**config.mk**
```make
export PLATFORM = ihp-sg13g2
export DESIGN_NAME = rate_timer
export DESIGN_NICKNAME = d
export VERILOG_FILES = /design/src/rtl/rate_timer.sv
export SDC_FILE = /design/constraint.sdc
export NUM_CORES = 1
export LEC_CHECK = 0
export BUFFER_PORTS_ARGS = -buffer_cell sg13g2_buf_2
export CORE_AREA = 30 30 149 123
export CTS_CLUSTER_SIZE = 8
export DETAILED_ROUTE_END_ITERATION = 8
export DIE_AREA = 0 0 179 153
export GPL_TIMING_DRIVEN = 0
export HOLD_SLACK_MARGIN = 0.03
export MAX_ROUTING_LAYER = Metal4
export PLACE_DENSITY = 0.77
export SYNTH_ARGS = -nofsm -noshare
export SYNTH_HDL_FRONTEND = slang
export SYNTH_SLANG_ARGS = --single-unit
```
**constraint.sdc**
```tcl
create_clock -name clk -period 2.3 [get_ports clk]
set_input_delay 0.115 -clock clk [delete_from_list [all_inputs] [get_ports clk]]
set_output_delay 0.115 -clock clk [all_outputs]
set_load 0.02 [all_outputs]
```
**src/rtl/rate_timer.sv**
```systemverilog
// rate_timer: binary-scaled periodic / one-shot tick generator with flash phase.
// Optional stop input is compiled in when RATE_TIMER_STOP_EN is defined.
module rate_timer #(
  parameter int CLK_HZ     = 50_000_000,
  parameter int BASE_HZ    = 1,
  parameter int NUM_SPEEDS = 5,
  parameter int SPD_W      = 3,
  parameter int PCNT_W     = 6
) (
  input  logic              clk,
  input  logic              reset,
  input  logic              load,
  input  logic [SPD_W-1:0]  speed,
  input  logic              oneshot,
  input  logic              pause,
`ifdef RATE_TIMER_STOP_EN
  input  logic              stop,
`endif
  output logic              pulse,
  output logic              on_phase,
  output logic              busy,
  output logic [SPD_W-1:0]  cur_speed,
  output logic [PCNT_W-1:0] pulses
);

  localparam int PER0  = CLK_HZ / BASE_HZ;
  localparam int CNT_W = (PER0 > 2) ? $clog2(PER0) : 1;
  localparam logic [SPD_W-1:0] MAX_SPD = SPD_W'(NUM_SPEEDS - 1);

  typedef enum logic [1:0] {
    IDLE = 2'd0,
    RUN  = 2'd1,
    HOLD = 2'd2
  } state_t;

  // Reload value for a speed code: period minus one, never below 1.
  function automatic logic [CNT_W-1:0] reload_of(input logic [SPD_W-1:0] s);
    int p;
    p = PER0 >> s;
    if (p < 2) p = 2;
    return CNT_W'(p - 1);
  endfunction

  state_t              state_q, state_d;
  logic [CNT_W-1:0]    cnt_q, cnt_d;
  logic [SPD_W-1:0]    spd_q, spd_d;
  logic                os_q, os_d;
  logic [PCNT_W-1:0]   pcnt_q, pcnt_d;
  logic [SPD_W-1:0]    spd_clamp;
  logic [CNT_W-1:0]    reload;
  logic [CNT_W:0]      half;
  logic                stop_i;
  logic                run;
  logic                tc;

`ifdef RATE_TIMER_STOP_EN
  assign stop_i = stop;
`else
  assign stop_i = 1'b0;
`endif

  assign spd_clamp = (speed > MAX_SPD) ? MAX_SPD : speed;
  assign reload    = reload_of(spd_q);
  assign half      = ({1'b0, reload} + (CNT_W+1)'(1)) >> 1;

  // HOLD with pause released resumes counting in that same cycle,
  // so the added delay equals exactly the number of paused cycles.
  assign busy      = (state_q != IDLE);
  assign run       = busy & ~pause;
  assign tc        = (cnt_q == '0);
  assign pulse     = run & ~load & ~stop_i & tc;
  assign on_phase  = busy & ({1'b0, cnt_q} >= half);
  assign cur_speed = spd_q;
  assign pulses    = pcnt_q;

  // Next-state and datapath updates; stop beats load, load beats counting.
  always_comb begin
    state_d = state_q;
    cnt_d   = cnt_q;
    spd_d   = spd_q;
    os_d    = os_q;
    pcnt_d  = pcnt_q;
    if (stop_i) begin
      state_d = IDLE;
      cnt_d   = '0;
    end else if (load) begin
      state_d = RUN;
      cnt_d   = reload_of(spd_clamp);
      spd_d   = spd_clamp;
      os_d    = oneshot;
      pcnt_d  = '0;
    end else begin
      unique case (state_q)
        IDLE: ;
        RUN, HOLD: begin
          if (pause) begin
            state_d = HOLD;
          end else begin
            state_d = RUN;
            if (tc) begin
              cnt_d = reload;
              if (pcnt_q != '1) pcnt_d = pcnt_q + 1'b1;
              if (os_q) state_d = IDLE;
            end else begin
              cnt_d = cnt_q - 1'b1;
            end
          end
        end
        default: state_d = IDLE;
      endcase
    end
  end

  // State and datapath registers.
  always_ff @(posedge clk or posedge reset) begin
    if (reset) begin
      state_q <= IDLE;
      cnt_q   <= '0;
      spd_q   <= '0;
      os_q    <= 1'b0;
      pcnt_q  <= '0;
    end else begin
      state_q <= state_d;
      cnt_q   <= cnt_d;
      spd_q   <= spd_d;
      os_q    <= os_d;
      pcnt_q  <= pcnt_d;
    end
  end

endmodule

```
Word level (Yosys, flattened, before mapping). Index checks and enable logic that the tools add are counted.

Add/sub/neg operators: 5. $lt $le $gt $ge: 4. Eq/ne operators: 5. Shifts and indexed selects: 2. Mux-type cells: 18. Bitwise operators: 6. Reductions and logical operators: 9.

Operators by type and width (count): two-way mux 26 bit (7); less-than comparator 32 x 3 -> 1 bit (second input constant) (2); right shift 26 x 3 -> 32 bit (first input constant) (2); subtractor 26 x 2 -> 26 bit (second input constant) (2); two-way mux 6 bit (5); adder 26 x 1 -> 27 bit (second input constant) (1); greater-or-equal comparator 26 bit (1); logical NOT 26 bit (1); subtractor 26 x 1 -> 26 bit (second input constant) (1); nonzero test 2 bit (4); adder 6 x 1 -> 6 bit (second input constant) (1); inequality test 6 bit (second input constant) (1); bitwise AND 1 bit (4); two-way mux 2 bit (2); inequality test 2 bit (second input constant) (2); one-hot mux 2 bit (2 select lines) (1); AND reduction 4 bit (1); greater-than comparator 3 bit (second input constant) (1); two-way mux 3 bit (1); == test 2 x 1 -> 1 bit (second input constant) (1); == test 2 bit (second input constant) (1); logical NOT 2 bit (1); two-way mux 1 bit (2); inverter 1 bit (2); 2 further kinds (2).

Register bits: 38. Bits of input ports: 8. Output and inout port bits: 12. Logic and storage cells: 54.

Logic depth before layout (Yosys ltp). Gate-level depths: netlist of run 1.

Depth in word-level cells: 8. Gate-level depth with buffers: 11. Gate-level depth less buffers: 7.

Worst setup path before layout of run 1. Ideal clock, no wire load.

Path type: register to register. Start point: register cnt_q[0]. End point: register pcnt_q[3] (netlist: pulses[3]). Library setup time: 120 ps. Arrival: 1466 ps. Data required time: 2180 ps. Slack: 714 ps. Stages on the path, launching flop included: 12. Path buffers: 4. Period minus slack after synthesis: 1586 ps. Cells stage by stage: dfrbpq_1 buf_4 or4_1 buf_4 or4_1 buf_4 nor3_2 and3_1 buf_2 nand4_1 xor2_1 nor2_2.

Longest elaborated chain between the ends: 3.

RTL lines: from (decl) (RTL line 45) `logic [CNT_W-1:0] cnt_q, cnt_d;`; from (signal assigned) (RTL line 124) `cnt_q <= cnt_d;`; logical NOT 26 bit (RTL line 70) `assign tc = (cnt_q == '0);`; nonzero test 2 bit (no source line); AND reduction 4 bit (no source line); to (signal assigned) (RTL line 127) `pcnt_q <= pcnt_d;`; to (decl) (RTL line 48) `logic [PCNT_W-1:0] pcnt_q, pcnt_d;`.

No other way between the ends. A chain may end at the register's enable or synchronous reset.

Worst setup path in the final report of run 1.
Start point: register spd_q[0] (netlist: cur_speed[0]). End point: output on_phase.

Longest elaborated chain between the ends: 7.

RTL lines: from (decl) (RTL line 46) `logic [SPD_W-1:0] spd_q, spd_d;`; from (signal assigned) (RTL line 125) `spd_q <= spd_d;`; right shift 26 x 3 -> 32 bit * (RTL line 39) `p = PER0 >> s;`; less-than comparator 32 x 3 -> 1 bit (RTL line 40) `if (p < 2) p = 2;`; two-way mux 26 bit * (RTL line 40); subtractor 26 x 2 -> 26 bit * (RTL line 41) `return CNT_W'(p - 1);`; adder 26 x 1 -> 27 bit * (RTL line 64) `assign half = ({1'b0, reload} + (CNT_W+1)'(1)) >> 1;`; greater-or-equal comparator 26 bit * (RTL line 72) `assign on_phase = busy & ({1'b0, cnt_q} >= half);`; bitwise AND 1 bit * (RTL line 72); to (decl) (RTL line 20) `output logic on_phase,`.

Every way passes the cells marked *; elsewhere a longest branch is shown, timed or not.

==> results.md, run 1 <==
| Parameter | Reported | Unit |
|---|---|---|
| Result of the run | completed | - |
| Unique cell type count in the Yosys netlist | 32 | - |
| Setup Fix Bufs, Post-CTS | 0 | - |
| Cell type with the highest aggregate area in the netlist | sg13g2_dfrbpq_1 | - |
| Global placement routability congestion | 0.673 | - |
| Average footprint of a synthesized cell | 12.7 | sq um |
| Combined area of the multi-input logic cells | 3380 | sq um |
| Wire length after detailed routing | 15400 | microns |
| Startpoint of the worst-slack reg-to-reg timing path | cnt_q[23] | - |
| Post-cts sizing count | 0 | - |
| CTS root buf | sg13g2_buf_4 | - |
| Clock tree skew after final layout | 0.0147 | ns |
| Most numerous cell in the Yosys netlist | sg13g2_o21ai_1 | - |
| Maximum VDD drop | 0.00527 | V |
| Number of max-capacitance violations reported | 0 | - |
| Final sum of negative setup slack | 0 | ns |
| Signed area change from the synthesized netlist to the final layout | 9.22 | % |
| Maximum number of pins on one net before global-route repair | 9 | - |
| WHS | 0.0689 | ns |
| Critical path class | reg -> out | - |
| Number of nets in the layout | 518 | - |
| Hold WC Path Type | in -> reg | - |
| Ratio of routed vias to standard cells | 7.24 | - |
| DRT Metal2 WL | 6200 | microns |
| Source of the worst hold timing path | pause | - |
| Number of top-level pins | 20 | - |
| Half-perimeter wire length of the detailed placement result | 12100 | microns |
| DIE AREA | 27400 | sq um |
| CTS H-Tree Depth | 3 | - |
| Site row count | 24 | - |
| Share of synthesized area occupied by flip-flops and latches | 32.6 | % |
| Required time of the critical path | 2.18 | ns |
| Max_slew headroom | 82.1 | % |
| Number of cells produced by synthesis | 451 | - |
| Routed length per placed instance | 30.2 | microns |
| Number of nets with antenna violations after routing | 0 | - |
| Ratio of total power to cell area | 271 | nW/um^2 |
| Most frequent cells after synthesis | sg13g2_o21ai_1, sg13g2_a21oi_1, sg13g2_nor2_1 | - |
| Portion of synthesized cell area occupied by the leading cell type | 32.6 | % |
| Leakage Power | 0.304 | uW |
| Non-filler cells, final | 510 | - |
| Pins over their fanout limit | 0 | - |
| Length of routed Metal3 wiring | 7720 | microns |
| Count of pins over their slew limit | 0 | - |
| Slew at the pin with the worst max-slew slack | 0.448 | ns |
| Hold bufs inserted after CTS | 0 | - |
| Number of diodes | 0 | - |
| GRT Resource Usage Total | 10.3 | % |
| Initial Util | 53.1 | % |
| Routed Metal4 length | 1470 | microns |
| Count of routing violations after the opening detailed-route iteration | 378 | - |
| Number of well taps | 0 | - |
| Global-route wire length before repair | 23200 | microns |
| Peak fanout along the critical path | 8 | - |
| Sort of element at the end of the critical path | output pin | - |
| Share of the clock period used by the worst path after layout | 94.7 | % |
| Core area | 10800 | sq um |
| Overall die height | 153 | microns |
| Port Buffer Count | 19 | - |
| Total congestion overflow after global routing | 0 | - |
| Die width | 179 | microns |
| First element of the critical path | cur_speed[0] | - |
| Area taken by flip-flops and latches | 1860 | sq um |
| Synthesized Nets | 459 | - |
| RSZ-0062 raised after global routing | no | - |
| Finish-stage setup viols | 0 | - |
| Cell types with the largest area share after synthesis | sg13g2_dfrbpq_1, sg13g2_o21ai_1, sg13g2_a21oi_1 | - |
| Final Hold Fails | 0 | - |
| TritonCTS clock tree | done | - |
| Drt drc | 0 | - |
| Register clock-pin slew on the reported worst setup and hold paths | 0.04 | ns |
| Ratio of cells with drive above 1 in the final layout | 7.65 | % |
| Critical path launch point type | flip-flop | - |
| Number of global-route vias before repair | 3478 | - |
| Number of filler cells placed in the layout | 634 | - |
| Detailed-route via count | 3694 | - |
| Maximum count of clock buffers along a single path | 2 | - |
| Maximum achievable frequency | 459 | MHz |
| Initial antenna violation count | 0 | - |
| Clock latency of the later-clocked register in the worst-skew pair | 0.25 | ns |
| Arr. time, crit path | 2.06 | ns |
| Share of the core filled with cells | 57.9 | % |
| Time the worst path needs with I/O delays and setup | 2.18 | ns |
| Cell area after synthesis | 5710 | sq um |
| Sinks on Clock Net | 38 | - |
| CTS buffer count | 9 | - |
| First-pass iteration count of the detailed router | 4 | - |
| Post-synthesis register bit count | 38 | - |
| Top_reg_cell synth | sg13g2_dfrbpq_1 | - |
| Yosys warnings | 1 | - |
| Placed Instances | 499 | - |
## through the flow
step / worst slack, ns / cell area, sq um / power (uW)
final: 0.122 / 6230 / 1690
after global placement: 0.485 / 5880 / 1330
after CTS: 0.102 / 6230 / 1670
after floorplan: 0.714 / 5710 / 1230
after global routing: 0.00376 / 6230 / 1740
after detailed placement: 0.400 / 6090 / 1360
## kinds of logic (layout without fill, tap and decap cells)
kind of cell / count (synthesis) / in the layout / share of synthesized area (%)
buffers and inverters: 66 / 125 / 8.20
multiplexers: 9 / 9 / 3.21
flip-flops: 38 / 38 / 32.6
XOR/XNOR: 11 / 11 / 2.80
AND/OR/NAND/NOR: 190 / 190 / 29.6
AO/OA/AOI/OAI: 137 / 137 / 23.5
## metal layers
| layer | vias to the layer above | global-route usage, % | share of wire (%) |
|---|---|---|---|
| Metal1 | 1722 | - | - |
| Metal3 | 284 | 13.7 | 50 |
| Metal2 | 1688 | 16.0 | 40 |
| Metal4 | 0 | 0.336 | 9.5 |
| Metal5 | - | - | 0 |
## cell usage in the layout, fill, tap and decap left out, types with 6 or more instances in the layout
| cell | n |
|---|---|
| sg13g2_nor2_1 | 46 |
| sg13g2_dfrbpq_1 | 38 |
| sg13g2_buf_2 | 21 |
| sg13g2_xnor2_1 | 6 |
| sg13g2_buf_4 | 13 |
| sg13g2_o21ai_1 | 53 |
| sg13g2_or2_1 | 13 |
| sg13g2_mux2_1 | 8 |
| sg13g2_and2_1 | 11 |
| sg13g2_buf_1 | 66 |
| sg13g2_a21o_1 | 7 |
| sg13g2_nor2b_1 | 11 |
| sg13g2_nor4_1 | 6 |
| sg13g2_a21oi_1 | 52 |
| sg13g2_nor3_1 | 22 |
| sg13g2_inv_1 | 25 |
| sg13g2_nand2_1 | 31 |
| sg13g2_a22oi_1 | 17 |
| sg13g2_nand2b_1 | 12 |
| sg13g2_nand3_1 | 17 |
| sg13g2_a221oi_1 | 8 |
## area by class of cell
type,count,share of cell area (%)
buffer,43,5.50
sequential,38,29.9
multi-input combinational,347,54.2
inverter,23,2.01
timing repair buffer,48,6.17
clock inverter,2,0.175
clock buffer,9,2.10
## worst paths after layout
| path | end | slack, ns | depth (start not counted) |
|---|---|---|---|
| setup / recovery | on_phase | 0.12 | 12 |
| hold / removal | state_q[1] | 0.07 | 3 |
| setup reg to reg | cnt_q[0] | 0.36 | 10 |
| hold reg to reg | pulses[5] | 0.32 | 2 |
| max in group asynchronous | pulses[4] | 1.18 | 6 |
| min in group asynchronous | cnt_q[24] | 0.26 | 3 |
## flip-flops by register name, indices dropped and copies added, names as in the netlist
signal and cells:
cnt_q 26, cur_speed 3, os_q 1, pulses 6
state_q 2
## power breakdown
part / switching [uW] / internal, uW
logic: 269 / 144
clock network: 172 / 146
registers: 24.0 / 930
total: 465 / 1220
## critical path, cell delays in order, from the launching register on
cell             delay (ns)
sg13g2_dfrbpq_1        0.18
sg13g2_buf_1           0.13
sg13g2_buf_1           0.13
sg13g2_buf_1           0.19
sg13g2_buf_1           0.14
sg13g2_buf_1           0.22
sg13g2_nor2b_1         0.10
sg13g2_nor4_1          0.19
sg13g2_o21ai_1         0.10
sg13g2_a21oi_1         0.10
sg13g2_a221oi_1        0.09
sg13g2_nor3_1          0.13
sg13g2_buf_2           0.13
Power figures use the tool's default switching activity.
==> inputs of run 2 (changes only) <==
==> config.mk (replaced) <==
export PLATFORM = ihp-sg13g2
export DESIGN_NAME = rate_timer
export DESIGN_NICKNAME = d
export VERILOG_FILES = /design/src/rtl/rate_timer.sv
export SDC_FILE = /design/constraint.sdc
export NUM_CORES = 1
export LEC_CHECK = 0
export CORE_AREA = 30 30 206 165
export CTS_CLUSTER_SIZE = 8
export DETAILED_ROUTE_END_ITERATION = 8
export DIE_AREA = 0 0 236 195
export DONT_BUFFER_PORTS = 1
export GPL_TIMING_DRIVEN = 0
export HOLD_SLACK_MARGIN = 0.03
export MAX_ROUTING_LAYER = Metal4
export PLACE_DENSITY = 0.42
export SYNTH_ARGS = -nofsm -noshare
export SYNTH_HDL_FRONTEND = slang
export SYNTH_SLANG_ARGS = --single-unit
==> run 2 against run 1 <==
Sequential power up 0.9%. Setup slack better by 0.063 ns. Global-route usage down 3.2 points. Core utilization down 31 points. Clock power up 55%. Worst hold slack better by 0.0049 ns. Critical endpoint unchanged. Largest cell class unchanged.
==> results.md, run 2 (synthesized netlist as in run 1, its figures left out) <==
| Parameter | Reported | Unit | vs previous |
|---|---|---|---|
| Result of the run | completed | - |  |
| Pins over their fanout limit | 0 | - | unchanged |
| Count of pins over their slew limit | 0 | - | unchanged |
| Largest reg by FF count | cnt_q | - |  |
| Register clock-pin slew on the reported worst setup and hold paths | 0.03 | ns | about the same |
| Overall die height | 195 | microns | +27% |
| DIE AREA | 46000 | sq um | +68% |
| Share of the clock period used by the worst path after layout | 92.0 | % | -2.7 points |
| Routed length per placed instance | 35.6 | microns | +18% |
| Leading cell type in the layout, fill and taps excluded | sg13g2_buf_1 | - |  |
| Total congestion overflow after global routing | 0 | - | unchanged |
| Max_slew headroom | 80.9 | % | -1.3 points |
| Number of nets with antenna violations after routing | 0 | - | unchanged |
| Signed area change from the synthesized netlist to the final layout | 9.32 | % | about the same |
| Global-route wire length before repair | 26300 | microns | +13% |
| Detailed-route via count | 3452 | - | -6.6% |
| Post-detailed-placement cell area | 5920 | sq um | -2.8% |
| Half-perimeter wire length of the detailed placement result | 14000 | microns | +16% |
| Combinational Power Share | 22.2 | % | -2.3 points |
| Time the worst path needs with I/O delays and setup | 2.12 | ns | -0.0628 ns |
| Die width | 236 | microns | +32% |
| Sinks on Clock Net | 38 | - | unchanged |
| Number of top-level pins | 20 | - | unchanged |
| Initial Util | 24.6 | % | -29 points |
| Ratio of routed vias to standard cells | 6.97 | - | -3.7% |
| Required time of the critical path | 2.18 | ns | about the same |
| Critical path cell sequence | buf_1 -> buf_1 -> buf_1 -> nand2_2 -> nand3_1 -> nand3_1 -> a221oi_1 -> or4_1 -> a221oi_1 -> nor3_2 | - |  |
| Combined area of the multi-input logic cells | 3410 | sq um | +0.86% |
| Site row count | 35 | - | +46% |
| Clock latency of the later-clocked register in the worst-skew pair | 0.18 | ns | -0.07 ns |
| Number of well taps | 0 | - | unchanged |
| Final Hold Fails | 0 | - | unchanged |
| Max FFs per register | 26 | - | unchanged |
| Slew at the pin with the worst max-slew slack | 0.480 | ns | +0.0316 ns |
| Initial antenna violation count | 0 | - | unchanged |
| Number of filler cells placed in the layout | 1632 | - | +160% |
| Hold WC Path Type | in -> reg | - |  |
| CTS buffer count | 9 | - | unchanged |
| Wire length after detailed routing | 17600 | microns | +15% |
| Port Buffer Count | 0 | - | -19 |
| Critical path class | reg -> out | - |  |
| Number of nets in the layout | 503 | - | -2.9% |
| Portion of total power attributed to sequential cells | 51.4 | % | -5.2 points |
| CTS H-Tree Depth | 3 | - | unchanged |
| Clock tree skew after final layout | 0.00496 | ns | -0.00978 ns |
| Maximum count of clock buffers along a single path | 2 | - | unchanged |
| Global placement routability congestion | 0.583 | - | -13% |
| Arr. time, crit path | 2.00 | ns | -0.06 ns |
| Core area | 23200 | sq um | +120% |
| Final Worst Setup Slack | 0.184 | ns | +0.0628 ns |
| GRT Resource Usage Total | 7.12 | % | -3.2 points |
| Number of global-route vias before repair | 3548 | - | +2.0% |
| Peak fanout along the critical path | 8 | - | unchanged |
| Setup slack after placement | -0.00811 | ns | -0.408 ns |
| Ratio of total power to cell area | 301 | nW/um^2 | +11% |
| CTS root buf | sg13g2_buf_8 | - |  |
| Sort of element at the end of the critical path | output pin | - |  |
| Clock group share of total power | 26.5 | % | +7.6 points |
| Switching share of power | 27.1 | % | -0.48 points |
| Leakage Power | 1.08 | uW | +260% |
| Final cell area excluding filler cells | 6240 | sq um | about the same |
| Worst stage delay on the critical path | 0.26 | ns | +0.04 ns |
| Area taken by flip-flops and latches | 1860 | sq um | about the same |
| Maximum achievable frequency | 473 | MHz | +3.0% |
| Maximum VDD drop | 0.00304 | V | -42% |
| Cell at the slowest stage of the critical path | sg13g2_dfrbpq_1 | - |  |
| Number of diodes | 0 | - | unchanged |
| Internal power summed over all cells | 1370 | uW | +12% |
| Most prevalent standard cell on the critical path | sg13g2_buf_1 | - |  |
| Finish-stage setup viols | 0 | - | unchanged |
| Drt drc | 0 | - | unchanged |
| Most used cells in the layout excluding fill and tap cells | sg13g2_buf_1, sg13g2_o21ai_1, sg13g2_a21oi_1 | - |  |
| Switching pwr | 508 | uW | +9.3% |
| Number of max-capacitance violations reported | 0 | - | unchanged |
| Maximum number of pins on one net before global-route repair | 9 | - | unchanged |
| Count of routing violations after the opening detailed-route iteration | 153 | - | -60% |
| Ratio of cells with drive above 1 in the final layout | 6.67 | % | -0.98 points |
| TritonCTS clock tree | done | - |  |
| First-pass iteration count of the detailed router | 4 | - | unchanged |
| Critical path launch point type | flip-flop | - |  |
-- run 2: cell types whose count changed in the layout (fill, tap and decap cells not counted), moves of 3 or more --
cell | previous run | this run
sg13g2_buf_2 | 21 | 6
sg13g2_buf_8 | 0 | 9
sg13g2_buf_4 | 13 | 5
sg13g2_buf_1 | 66 | 63
-- run 2: worst paths after layout --
| check | to | start | cells after the start | slack, ns |
|---|---|---|---|---|
| setup / recovery | on_phase | cur_speed[0] | 10 | 0.18 |
| hold reg to reg | os_q | os_q | 1 | 0.33 |
| max in group asynchronous | pulses[1] | reset | 4 | 1.35 |
| hold / removal | os_q | oneshot | 1 | 0.07 |
| setup reg to reg | cnt_q[0] | cnt_q[23] | 10 | 0.28 |
| min in group asynchronous | cur_speed[1] | reset | 2 | 0.30 |
-- run 2: layout make-up --
cell class | count | area share [%]
timing repair buffer | 33 | 4.39
clock inverter | 2 | 0.175
inverter | 23 | 2.07
sequential | 38 | 29.9
buffer | 43 | 5.50
multi-input combinational | 347 | 54.6
clock buffer | 9 | 3.40
-- run 2: metal layers --
metal	vias to the layer above	global-route usage, %	wire length (microns)
Metal1	1687	-	-
Metal2	1656	10.8	7820
Metal3	109	9.82	9230
Metal4	0	0.0930	571
Metal5	-	-	0
-- run 2: critical path, delay by kind of cell (launching register included) --
| kind | cells | cell delay [ns] |
|---|---|---|
| DFF | 1 | 0.26 |
| and+or+nand+nor | 5 | 0.80 |
| buffers and inverters | 3 | 0.51 |
| AOI/OAI and AO/OA | 2 | 0.25 |
-- run 2: power by group through the flow --
stage | Sequential (uW) | Clock (uW) | Combinational [uW]
floorplan | 959 | 0 | 269
global placement | 971 | 0 | 374
detailed placement | 970 | 0 | 395
CTS | 962 | 506 | 402
global route | 967 | 535 | 457
finish | 963 | 496 | 416
-- run 2: stage by stage --
stage	hold WS [ns]	cells	util (%)	setup TNS [ns]	power, uW
floorplan	0.198	451	-	0	1230
global placement	0.207	451	24.6	0	1350
detailed placement	0.209	480	25.5	-0.00811	1360
CTS	0.0571	493	26.6	0	1870
global route	0.0530	495	26.8	-0.0125	1960
finish	0.0738	495	26.8	0	1880
-- run 2: timing repair --
item,CTS,global route
resized for setup,3,12
cloned,0,0
endpoints found under the setup margin,1,1
setup buffers,0,2
endpoints found under the hold margin,2,0
pin swaps,1,2
hold buffers,2,0
==> inputs of run 3 (changes only) <==
--- a/config.mk
+++ b/config.mk
@@ -14,6 +14,7 @@
 export HOLD_SLACK_MARGIN = 0.03
 export MAX_ROUTING_LAYER = Metal4
 export PLACE_DENSITY = 0.42
+export REMOVE_ABC_BUFFERS = 1
 export SYNTH_ARGS = -nofsm -noshare
 export SYNTH_HDL_FRONTEND = slang
 export SYNTH_SLANG_ARGS = --single-unit
==> run 3 against run 2 <==
Critical path depth decreased by 1. Sequential share of layout area is 1.2 points higher. Setup slack got worse by 0.046 ns. Cell count shrank 7.3%. Clock skew is 0.0037 ns lower. Sequential cell count unchanged. Routed wire length shrank 6.2%. Register-to-register slack better by 0.06 ns. Core utilization shrank 1.1 points.
==> results.md, run 3 (synthesized netlist as in run 1, its figures left out) <==
| Parameter | Reported | Unit | vs previous |
|---|---|---|---|
| Hold WC Path Type | in -> reg | - |  |
| Drt drc | 0 | - | unchanged |
| Required time of the critical path | 2.18 | ns | about the same |
| Number of global-route vias before repair | 3351 | - | -5.6% |
| Ratio of routed vias to standard cells | 7.19 | - | +3.1% |
| Final Worst Setup Slack | 0.138 | ns | -0.0460 ns |
| Clock tree skew after final layout | 0.00128 | ns | -0.00367 ns |
| Largest reg by FF count | cnt_q | - |  |
| RSZ-0062 raised after global routing | no | - |  |
| Critical path class | reg -> out | - |  |
| Ratio of cells with drive above 1 in the final layout | 6.75 | % | +0.087 points |
| Pins over their fanout limit | 0 | - | unchanged |
| Global-route wire length before repair | 24600 | microns | -6.2% |
| Die width | 236 | microns | unchanged |
| Overall power consumption | 1830 | uW | -2.6% |
| Leakage Power | 1.09 | uW | +1.4% |
| Area taken by flip-flops and latches | 1860 | sq um | unchanged |
| Number of nets in the layout | 467 | - | -7.2% |
| Count of pins over their slew limit | 0 | - | unchanged |
| CTS H-Tree Depth | 3 | - | unchanged |
| Register clock-pin slew on the reported worst setup and hold paths | 0.03 | ns | about the same |
| Clock latency of the later-clocked register in the worst-skew pair | 0.18 | ns | about the same |
| Half-perimeter wire length of the detailed placement result | 12300 | microns | -12% |
| Sinks on Clock Net | 38 | - | unchanged |
| Max FFs per register | 26 | - | unchanged |
| Maximum number of pins on one net before global-route repair | 34 | - | +25 |
| Number of nets with antenna violations after routing | 0 | - | unchanged |
| Finish-stage setup viols | 0 | - | unchanged |
| CTS buffer count | 9 | - | unchanged |
| Overall die height | 195 | microns | unchanged |
| Slew at the pin with the worst max-slew slack | 0.597 | ns | +0.117 ns |
| Initial antenna violation count | 0 | - | unchanged |
| Leading cell type in the layout, fill and taps excluded | sg13g2_o21ai_1 | - |  |
| Total congestion overflow after global routing | 0 | - | unchanged |
| Share of the clock period used by the worst path after layout | 94.0 | % | +2.0 points |
| Max_slew headroom | 76.2 | % | -4.7 points |
| Number of filler cells placed in the layout | 1646 | - | +0.86% |
| Maximum VDD drop | 0.00263 | V | -13% |
| First-pass iteration count of the detailed router | 4 | - | unchanged |
| Result of the run | completed | - |  |
| Most used cells in the layout excluding fill and tap cells | sg13g2_o21ai_1, sg13g2_a21oi_1, sg13g2_nor2_1 | - |  |
| Number of top-level pins | 20 | - | unchanged |
| Detailed-route via count | 3301 | - | -4.4% |
| Combined area of the multi-input logic cells | 3400 | sq um | about the same |
| Critical path launch point type | flip-flop | - |  |
| Peak fanout along the critical path | 8 | - | unchanged |
| Count of routing violations after the opening detailed-route iteration | 160 | - | +4.6% |
| Initial Util | 24.6 | % | unchanged |
| Maximum achievable frequency | 463 | MHz | -2.1% |
| Signed area change from the synthesized netlist to the final layout | 4.99 | % |  |
| Ratio of total power to cell area | 305 | nW/um^2 | +1.4% |
| Maximum count of clock buffers along a single path | 2 | - | unchanged |
| Final Hold Fails | 0 | - | unchanged |
| Global placement routability congestion | 0.560 | - | -4.0% |
| DIE AREA | 46000 | sq um | unchanged |
| Setup slack after placement | -0.138 | ns | -0.130 ns |
| Number of diodes | 0 | - | unchanged |
| Sort of element at the end of the critical path | output pin | - |  |
| TritonCTS clock tree | done | - |  |
| Time the worst path needs with I/O delays and setup | 2.16 | ns | +0.0460 ns |
| Port Buffer Count | 0 | - | unchanged |
| Arr. time, crit path | 2.05 | ns | +0.05 ns |
| Core area | 23200 | sq um | unchanged |
| Site row count | 35 | - | unchanged |
| Routed length per placed instance | 36.0 | microns | +1.2% |
| GRT Resource Usage Total | 6.66 | % | -0.45 points |
| Number of well taps | 0 | - | unchanged |
| CTS root buf | sg13g2_buf_8 | - |  |
| Number of max-capacitance violations reported | 0 | - | unchanged |
| Wire length after detailed routing | 16500 | microns | -6.2% |
## run 3: path summary, 6_finish.rpt
kind                               from            to  slack, ns  cells after the start
min in group asynchronous         reset    state_q[0]       0.24                      2
hold reg to reg                    os_q          os_q       0.32                      1
setup reg to reg               cnt_q[0]     pulses[3]       0.34                      8
setup / recovery           cur_speed[1]      on_phase       0.14                      9
hold / removal                     load  cur_speed[2]       0.04                      1
max in group asynchronous         reset     cnt_q[20]       1.20                      5
## run 3: where the power goes
| part | internal (uW) | switching, uW |
|---|---|---|
| Clock | 290 | 195 |
| Combinational | 133 | 223 |
| Sequential | 935 | 50.2 |
| Total | 1360 | 469 |
## run 3: worst max-delay path, stage by stage (launching register included)
cell and delay, ns:
sg13g2_dfrbpq_1 0.25, sg13g2_buf_1 0.20, sg13g2_buf_1 0.23, sg13g2_xor2_1 0.33, sg13g2_and4_1 0.22, sg13g2_a221oi_1 0.05
sg13g2_or2_1 0.15, sg13g2_o21ai_1 0.10, sg13g2_a221oi_1 0.13, sg13g2_nor3_2 0.20
## run 3: area by class of cell
cell class              instances  share of cell area [%]
repair buffers                 40                    6.27
multi-input cells             347                    56.8
clock buffers                   9                    3.54
inverters                      23                    2.09
flip-flops and latches         38                    31.1
clock inverters                 2                   0.182
## run 3: repair_timing
item                                   CTS  global route
pin swaps                                0             3
setup buffers                            0             0
setup endpoints to repair                1             1
hold buffers                             5             1
endpoints found under the hold margin    6             1
resized for setup                        9            10
## run 3: per-stage QoR
stage               hold WS (ns)  setup TNS [ns]  cells  cell area, sq um  utilization (%)
finish                    0.0353               0    459              5990             25.8
global route              0.0302               0    459              5990             25.8
global placement           0.205         -0.0838    408              5360             23.1
floorplan                  0.168               0    408              5360                -
detailed placement         0.210          -0.138    442              5610             24.1
CTS                       0.0320               0    458              5940             25.6
## run 3: routing by layer
layer / track usage, % / wire length (microns)
Metal5: - / 0
Metal4: 0.0744 / 538
Metal3: 8.99 / 8390
Metal2: 10.4 / 7610
